`src/rtl/sdft_bin_update_pipe.sv`:
```
// Sliding-DFT bin update: Xk_new = twiddle * (Xk_prev + sample_diff), one bin per beat,
// with a stall-all valid/ready pipeline, rounding/saturation and frame counting.
module sdft_bin_update_pipe #(
    parameter int WORD_WIDTH   = 16,
    parameter int FFT_SIZE     = 512,
    parameter int FRAC_BITS    = 15,
    parameter int MULT_LATENCY = 3,
    parameter int SAT_EN       = 1,
    localparam int IDX_W       = $clog2(FFT_SIZE)
) (
    input  logic                    clk,
    input  logic                    reset_n,
    input  logic                    i_valid,
    output logic                    o_in_ready,
    input  logic [WORD_WIDTH-1:0]   i_sample_diff,
    input  logic [2*WORD_WIDTH-1:0] i_twiddle,
    input  logic [2*WORD_WIDTH-1:0] i_xk_prev,
    input  logic [IDX_W-1:0]        i_idx,
    input  logic                    i_wr_en,
    input  logic                    i_last,
    output logic                    o_valid,
    input  logic                    i_out_ready,
    output logic [2*WORD_WIDTH-1:0] o_xk,
    output logic [IDX_W-1:0]        o_idx,
    output logic                    o_wr_en,
    output logic                    o_last,
    output logic                    o_sat,
    output logic                    o_frame_done,
    output logic [15:0]             o_frame_count
);

    localparam int W      = WORD_WIDTH;
    localparam int ML     = MULT_LATENCY;
    localparam int FULL_W = 2 * W + 2;
    localparam int SB_W   = IDX_W + 2;

    localparam logic signed [FULL_W-1:0] RND   = FULL_W'(longint'(1) << (FRAC_BITS - 1));
    localparam logic signed [FULL_W-1:0] MAX_V = FULL_W'((longint'(1) << (W - 1)) - 1);
    localparam logic signed [FULL_W-1:0] MIN_V = ~MAX_V;

    // Valid/ready: a beat moves on a cycle where valid && ready are both high at the rising
    // edge. The whole pipe advances together unless the output beat is held (o_valid && !i_out_ready).
    logic stall;
    logic adv;

    // Stage 0: pre-add result plus operands and sideband {idx, wr_en, last}
    logic                v0_q, v0_d;
    logic [W:0]          pre_re0_q, pre_re0_d;
    logic [W-1:0]        im0_q, im0_d;
    logic [W-1:0]        c0_q, c0_d;
    logic [W-1:0]        d0_q, d0_d;
    logic [SB_W-1:0]     sb0_q, sb0_d;

    // Stages 1..ML: stage 1 holds the rounded result; later stages are delay for retiming
    logic [ML-1:0]                 st_v_q, st_v_d;
    logic [ML-1:0][2*W-1:0]        st_xk_q, st_xk_d;
    logic [ML-1:0]                 st_sat_q, st_sat_d;
    logic [ML-1:0][SB_W-1:0]       st_sb_q, st_sb_d;

    logic        fd_q, fd_d;
    logic [15:0] fc_q, fc_d;

    logic signed [FULL_W-1:0] pre_x, im_x, c_x, d_x;
    logic signed [FULL_W-1:0] re_full, im_full;
    logic [W:0]               re_cs, im_cs;

    // Returns {clamped, value}: round half-up, then clamp or wrap to W bits
    function automatic logic [W:0] round_clamp(input logic signed [FULL_W-1:0] v);
        logic signed [FULL_W-1:0] r;
        r = (v + RND) >>> FRAC_BITS;
        if (SAT_EN != 0) begin
            if (r > MAX_V) begin
                return {1'b1, MAX_V[W-1:0]};
            end else if (r < MIN_V) begin
                return {1'b1, MIN_V[W-1:0]};
            end
        end
        return {1'b0, r[W-1:0]};
    endfunction

    always_comb begin
        stall = st_v_q[ML-1] && !i_out_ready;
        adv   = !stall;

        pre_x   = FULL_W'($signed(pre_re0_q));
        im_x    = FULL_W'($signed(im0_q));
        c_x     = FULL_W'($signed(c0_q));
        d_x     = FULL_W'($signed(d0_q));
        re_full = pre_x * c_x - im_x * d_x;
        im_full = pre_x * d_x + im_x * c_x;
        re_cs   = round_clamp(re_full);
        im_cs   = round_clamp(im_full);

        v0_d      = v0_q;
        pre_re0_d = pre_re0_q;
        im0_d     = im0_q;
        c0_d      = c0_q;
        d0_d      = d0_q;
        sb0_d     = sb0_q;
        st_v_d    = st_v_q;
        st_xk_d   = st_xk_q;
        st_sat_d  = st_sat_q;
        st_sb_d   = st_sb_q;

        if (adv) begin
            v0_d      = i_valid;
            pre_re0_d = {i_xk_prev[2*W-1], i_xk_prev[2*W-1:W]} + {i_sample_diff[W-1], i_sample_diff};
            im0_d     = i_xk_prev[W-1:0];
            c0_d      = i_twiddle[2*W-1:W];
            d0_d      = i_twiddle[W-1:0];
            sb0_d     = {i_idx, i_wr_en, i_last};

            st_v_d[0]   = v0_q;
            st_xk_d[0]  = {re_cs[W-1:0], im_cs[W-1:0]};
            st_sat_d[0] = re_cs[W] | im_cs[W];
            st_sb_d[0]  = sb0_q;
            for (int k = 1; k < ML; k++) begin
                st_v_d[k]   = st_v_q[k-1];
                st_xk_d[k]  = st_xk_q[k-1];
                st_sat_d[k] = st_sat_q[k-1];
                st_sb_d[k]  = st_sb_q[k-1];
            end
        end

        // Frame completes only on an accepted last beat; pulse lands the following cycle
        fd_d = st_v_q[ML-1] && i_out_ready && st_sb_q[ML-1][0];
        fc_d = fc_q + 16'(fd_d);
    end

    always_ff @(posedge clk or negedge reset_n) begin
        if (!reset_n) begin
            v0_q      <= 1'b0;
            pre_re0_q <= '0;
            im0_q     <= '0;
            c0_q      <= '0;
            d0_q      <= '0;
            sb0_q     <= '0;
            st_v_q    <= '0;
            st_xk_q   <= '0;
            st_sat_q  <= '0;
            st_sb_q   <= '0;
            fd_q      <= 1'b0;
            fc_q      <= '0;
        end else begin
            v0_q      <= v0_d;
            pre_re0_q <= pre_re0_d;
            im0_q     <= im0_d;
            c0_q      <= c0_d;
            d0_q      <= d0_d;
            sb0_q     <= sb0_d;
            st_v_q    <= st_v_d;
            st_xk_q   <= st_xk_d;
            st_sat_q  <= st_sat_d;
            st_sb_q   <= st_sb_d;
            fd_q      <= fd_d;
            fc_q      <= fc_d;
        end
    end

    assign o_in_ready    = !stall;
    assign o_valid       = st_v_q[ML-1];
    assign o_xk          = st_xk_q[ML-1];
    assign o_sat         = st_sat_q[ML-1];
    assign o_idx         = st_sb_q[ML-1][SB_W-1:2];
    assign o_wr_en       = st_sb_q[ML-1][1];
    assign o_last        = st_sb_q[ML-1][0];
    assign o_frame_done  = fd_q;
    assign o_frame_count = fc_q;

endmodule
```
`config.mk`:
```
export PLATFORM = asap7
export DESIGN_NAME = sdft_bin_update_pipe
export DESIGN_NICKNAME = d
export VERILOG_FILES = /design/src/rtl/sdft_bin_update_pipe.sv
export SDC_FILE = /design/constraint.sdc
export NUM_CORES = 2
export LEC_CHECK = 0
export BUFFER_PORTS_ARGS = -buffer_cell BUFx3_ASAP7_75t_R
export CORE_ASPECT_RATIO = 1.25
export CORE_MARGIN = 1.2
export CORE_UTILIZATION = 40
export CORNER = WC
export CTS_BUF_LIST = BUFx16f_ASAP7_75t_R
export DETAILED_ROUTE_END_ITERATION = 10
export GPL_TIMING_DRIVEN = 0
export REMOVE_ABC_BUFFERS = 1
export SLEW_MARGIN = 15
export SYNTH_ARGS = -nofsm -noshare
export SYNTH_HDL_FRONTEND = slang
export SYNTH_SLANG_ARGS = --single-unit
```
`constraint.sdc`:
```
# times in ps, capacitances in fF
create_clock -name clk -period 1670 [get_ports clk]
set_input_delay 83.5 -clock clk [delete_from_list [all_inputs] [get_ports clk]]
set_output_delay 83.5 -clock clk [all_outputs]
set_load 2 [all_outputs]
```
# Yosys cells after proc, flatten, opt, wreduce, memory -nomap -nowiden

Cells that the tools add are included.

$add $sub $neg: 6
Multipliers: 4
Div/mod/pow operators: 0
$lt $le $gt $ge: 4
Equality and inequality tests: 0
Shift operators: 0
Mux-type cells: 10
Bitwise gates (word level): 1
Reductions and logical operators: 5

Operators by type and width:

| kind                                                             | count |
|---|---|
| two-way mux 17 bit                                               | 6 |
| adder 34 x 16 -> 34 bit (second input constant)                  | 2 |
| multiplier 17 x 16 -> 33 bit                                     | 2 |
| multiplier 16 x 16 -> 32 bit                                     | 2 |
| greater-than comparator 19 x 16 -> 1 bit (second input constant) | 2 |
| less-than comparator 19 x 16 -> 1 bit (second input constant)    | 2 |
| adder 33 x 32 -> 34 bit                                          | 1 |
| subtractor 33 x 32 -> 34 bit                                     | 1 |
| adder 16 x 16 -> 17 bit                                          | 1 |
| adder 16 x 1 -> 16 bit                                           | 1 |
| two-way mux 1 bit                                                | 4 |
| logical AND 1 bit                                                | 3 |
| logical NOT 1 bit                                                | 2 |
| bitwise OR 1 bit                                                 | 1 |

Register bits: 229
Latch bits: 0
Memory bits (writable): 0
ROM bits: 0
Bits of input ports: 95
Output and inout port bits: 63
Logic and storage cells: 46
Memories: 0

# Longest topological paths before layout

Depth after elaboration: 8
Gate-level depth with buffers: 36
Depth with buffers taken out: 30

# Worst setup path before layout

Ideal clock, no wire load.

Kind: reg2reg
From: register im0_q[15]
To: register st_xk_q[17] (netlist name)
Library setup time: 34.3 ps
Arrival: 1,836.5 ps
Data required time: 1,635.7 ps
Setup slack: -200.8 ps
Stages on the path, launching flop included: 33
Buffers on the path: 4
Clock period less this slack: 1,870.8 ps
Path through: DFFASRHQNx1 > BUFx3 > BUFx2 > BUFx2 > OR2x2 > FAx1 > INVx1 > AO21x1 > AOI221x1 > INVx1 > FAx1 > INVx1 > FAx1 > INVx1 > FAx1 > INVx1 > FAx1 > INVx1 > FAx1 > INVx1 > FAx1 > XOR2x2 > NAND2x1 > OA21x2 > MAJx2 > MAJx2 > OA21x2 > OA21x2 > XNOR2x2 > AO31x2 > BUFx6f > AO21x1 > OA21x2

Longest elaborated chain between the ends: 7
Elaborated cells between the ends (all ways): 9
Classes of those cells: add/sub: 2; mul: 1; order compare: 2; mux: 4

Ends and longest elaborated chain:

| what                                  | line | RTL |
|---|---|---|
| start, declared                       | 49   | `logic [W-1:0] im0_q, im0_d;` |
| start signal, assigned                | 147  | `im0_q <= im0_d;` |
| multiplier 16 x 16 -> 32 bit (*)      | 89   | `re_full = pre_x * c_x - im_x * d_x;` |
| subtractor 33 x 32 -> 34 bit (*)      | 89   |  |
| adder 34 x 16 -> 34 bit (*)           | 70   | `r = (v + RND) >>> FRAC_BITS;` |
| less-than comparator 19 x 16 -> 1 bit | 74   | `end else if (r < MIN_V) begin` |
| two-way mux 1 bit                     | 74   |  |
| two-way mux 1 bit                     | 72   | `if (r > MAX_V) begin` |
| two-way mux 17 bit (*)                | 78   | `return {1'b0, r[W-1:0]};` |
| end signal, assigned                  | 152  | `st_xk_q <= st_xk_d;` |
| end, declared                         | 56   | `logic [ML-1:0][2*W-1:0] st_xk_q, st_xk_d;` |

Every way passes the cells marked *; elsewhere a longest branch is shown, timed or not.
A chain may end at the register's enable or synchronous reset.

# Final worst setup path

From: register c0_q[9]
To: register st_sat_q[0]

Longest elaborated chain between the ends: 8
Elaborated cells between the ends (all ways): 19
Classes of those cells: add/sub: 4; mul: 2; order compare: 4; mux: 8; bitwise: 1

Ends and longest elaborated chain:

| what                                                                         | line   | RTL |
|---|---|---|
| start, declared                                                              | 50     | `logic [W-1:0] c0_q, c0_d;` |
| start signal, assigned                                                       | 135    | `c0_q <= '0;` |
| start signal, assigned                                                       | 148    | `c0_q <= c0_d;` |
| multiplier 17 x 16 -> 33 bit or multiplier 16 x 16 -> 32 bit (tied branches) | 89, 90 |  |
| subtractor 33 x 32 -> 34 bit or adder 33 x 32 -> 34 bit (tied branches)      | 89, 90 |  |
| adder 34 x 16 -> 34 bit                                                      | 70     |  |
| less-than comparator 19 x 16 -> 1 bit                                        | 74     |  |
| two-way mux 1 bit                                                            | 74     |  |
| two-way mux 1 bit                                                            | 72     |  |
| two-way mux 17 bit                                                           | 78     |  |
| bitwise OR 1 bit (*)                                                         | 115    | `st_sat_d[0] = re_cs[W] \| im_cs[W];` |
| end signal, assigned                                                         | 153    | `st_sat_q <= st_sat_d;` |
| end, declared                                                                | 57     | `logic [ML-1:0] st_sat_q, st_sat_d;` |

Marked as above.

==> results_dict.tcl <==
set metrics [dict create \
    relSlewSlack 0.389 \
    maxCapViolCount 0 \
    coreArea_sq_mm 0.00182 \
    io_pins 158 \
    worstSetupPathType "reg -> reg" \
    cts.path.max_buffers 3 \
    finalNetCount 8537 \
    ys_seq_area_frac 0.118 \
    rsz0062_at_grt "yes" \
    gp_congestion 0.570 \
    final_cell_count_no_fill 7815 \
    netlist_instances 6508 \
    row_count 176 \
    worstSetupEndpointType "register" \
    synthFlopType "DFFASRHQNx1" \
    grtUsageTotal 0.0964 \
    finalWorstSetupSlack_ps -104 \
    finalCriticalPeriod_ps 1774 \
    postRouteAntennaNets 0 \
    cts.sinks 229 \
    area_growth_pct 15.5 \
    whs_ps 20.1 \
    hold_viol_final 0 \
    drt-wirelength-per-cell_microns 2.04 \
    numCtsBuffers 18 \
    cts_root_buf "BUFx16f" \
    grt-ovfl-total 0 \
    drc_errors 0 \
    fin_area_sq_um 847 \
    critPathArrivalTime_ps 1846 \
    die_w_microns 40.7 \
    critPathMaxFanout 6 \
    grt_pass1_vias 49600 \
    synth_cell_types 46 \
    ys_seq_elements 229 \
    status "finished with violations" \
    fmax_mhz 564 \
    clk_pin_slew_ps 21 \
    routed_via_density 6.43 \
    cts_tree "done" \
    synth_area_per_cell_sq_um 0.113 \
    fin_skew_ps 11.1 \
    wl_microns 16000 \
    fin_util 0.466 \
    cp-start-kind "register" \
    setup_viol 32 \
    grt_max_degree 65 \
    dp_cells 7366 \
    synthArstFlopShare 1.00 \
    floorplan.initialDensity 0.403 \
    violations "setup timing" \
    clock_latency_ps 112 \
    dieHeight_microns 50.3 \
    antenna-diode-count 0 \
    required_ps 1742 \
    synth_area_sq_um 733 \
    yosysWarnings 1 \
    cts_max_level 1 \
    hpwl_microns 13500 \
    cpPeakStageDelay_ps 124 \
    crit_path_top_delay_cell "FAx1" \
    post_dp_cell_area_sq_um 795 \
    hold_class "in -> async" \
    drive_gt1_frac 0.335 \
    grt_pass1_wl_microns 26000 \
    die-area_sq_mm 0.00204 \
    first_iter_violations 825 \
    port_buffers 157 \
    vias 50300 \
    dr.pass1.iters 4 \
    tightest_slew_ps 196 \
    finalMaxSlewViolations 0 \
    fin_crit_sh 1.06 \
]
-- worst paths after layout --
kind	from	end	slack (ps)	cells after the start
max in group asynchronous	reset_n	c0_q[12]	1493	4
worst max register to register	c0_q[9]	st_sat_q[0]	-104	32
worst max-delay path	c0_q[9]	st_sat_q[0]	-104	32
worst min-delay path	reset_n	st_sb_q[16]	20	3
worst min register to register	st_v_q[1]	st_v_q[2]	75	1
min in group clk	i_sample_diff[11]	pre_re0_q[11]	23	3
-- routing by layer --
| layer | wire length [microns] | GRT usage |
|---|---|---|
| M2 | 5540 | 0.226 |
| M3 | 8760 | 0.214 |
| M4 | 1470 | 0.0165 |
| M5 | 193 | 0.00974 |
| M6 | 0 | 0 |
| M7 | 0 | 0 |
-- state kept, by name, summed over array words and instances, names as in the netlist, 9 cells and up --
signal and flops:
im0_q 16, c0_q 16, o_idx 9, st_sb_q 22, st_xk_q 64, d0_q 16
o_xk 32, sb0_q 11, pre_re0_q 17, o_frame_count 16
-- final cells by class --
cell class	instances	area (sq um)
clock buffer	19	6.09
clock inverter	13	1.50
fill	9235	970
inverter	1901	83.5
multi-input combinational	3982	536
sequential	229	86.8
tap	441	12.9
tie	229	10.0
timing repair buffer	1001	110
-- cell usage after synthesis, types with 3 or more instances --
cell         number  area share
OA21x2          117       0.016
BUFx6f            6      0.0012
XOR2x2          167       0.037
OA211x2          34      0.0054
OA22x2            3     0.00060
AND2x2          189       0.023
AND5x1            3     0.00048
AO32x1           10      0.0016
XNOR2x2         378       0.083
NOR3x1            3     0.00066
NOR2x1          879        0.10
MAJx2           141       0.025
AND4x1            8      0.0011
AO222x2           3     0.00072
NAND2x1         158       0.019
AO211x2           4      0.0013
AO22x1            5     0.00090
FAx1           1080        0.30
DFFASRHQNx1     229        0.12
OR4x1            14      0.0019
AO21x2            4     0.00056
AO31x2            7      0.0022
AND3x1           25      0.0030
BUFx2           378       0.038
BUFx3            12      0.0014
OR5x1             4     0.00064
OR2x2           329       0.039
INVx1          1899        0.11
OAI21x1          27      0.0043
AOI22x1          22      0.0044
AO221x1           4     0.00080
AO21x1          153       0.018
AOI211x1          5      0.0012
AOI21x1          89       0.014
XNOR2x1          12      0.0029
OR3x1            92       0.011
-- per-stage QoR --
stage | setup WS, ps | TNS, ps
2_1_floorplan | -884 | -160414
3_3_place_gp | -1785 | -319861
3_5_place_dp | -437 | -12217
4_1_cts | -93.3 | -2187
5_1_grt | -167 | -4187
6_report | -104 | -1890
-- repair_timing --
action	CTS	global route
pin swaps	162	182
setup buffers	234	148
endpoints found under the hold margin	118	0
hold buffers	64	0
endpoints found under the setup margin	33	33
cloned	2	1
-- worst max-delay path: cells and delay by family, from the launching register on --
kind	cells	cell delay, ps
and+or+nand+nor	2	84
buffers and inverters	11	344
adders and majority gates	6	511
DFF	1	111
AOI/OAI and AO/OA	6	285
xor gates and xnor gates	7	380
-- cells in the final DEF, fill, tap and decap left out, drive strengths merged, types with 8 or more instances in the layout --
cell type / Yosys / routed
AND2: 189 / 189
NOR2: 881 / 881
XOR2: 167 / 167
BUF: 397 / 1020
MAJ: 141 / 141
OR3: 92 / 92
AND4: 8 / 8
AOI22: 22 / 22
OA21: 117 / 117
INV: 1901 / 1912
XNOR2: 390 / 390
OR4: 14 / 14
AO21: 157 / 157
OAI21: 27 / 27
TIEHI: 1 / 229
OR2: 329 / 330
AND3: 25 / 25
AO32: 10 / 10
FA: 1080 / 1080
AOI21: 89 / 89
NAND2: 158 / 158
DFFASRHQN: 229 / 229
OA211: 34 / 34
-- cells by family (layout without fill, tap and decap cells) --
logic type	after synthesis	in the layout	share of synthesized area
buf+inv	2298	2934	0.154
xor+xnor	557	557	0.122
compound gates	494	495	0.0743
fa+ha+maj	1221	1221	0.326
flops	229	229	0.118
other cells	1	229	0.0000597
simple gates	1708	1709	0.205
Power is left out: the tool's default activity adds up to more than one toggle a clock period on the data nets, which glitch-free logic cannot reach.
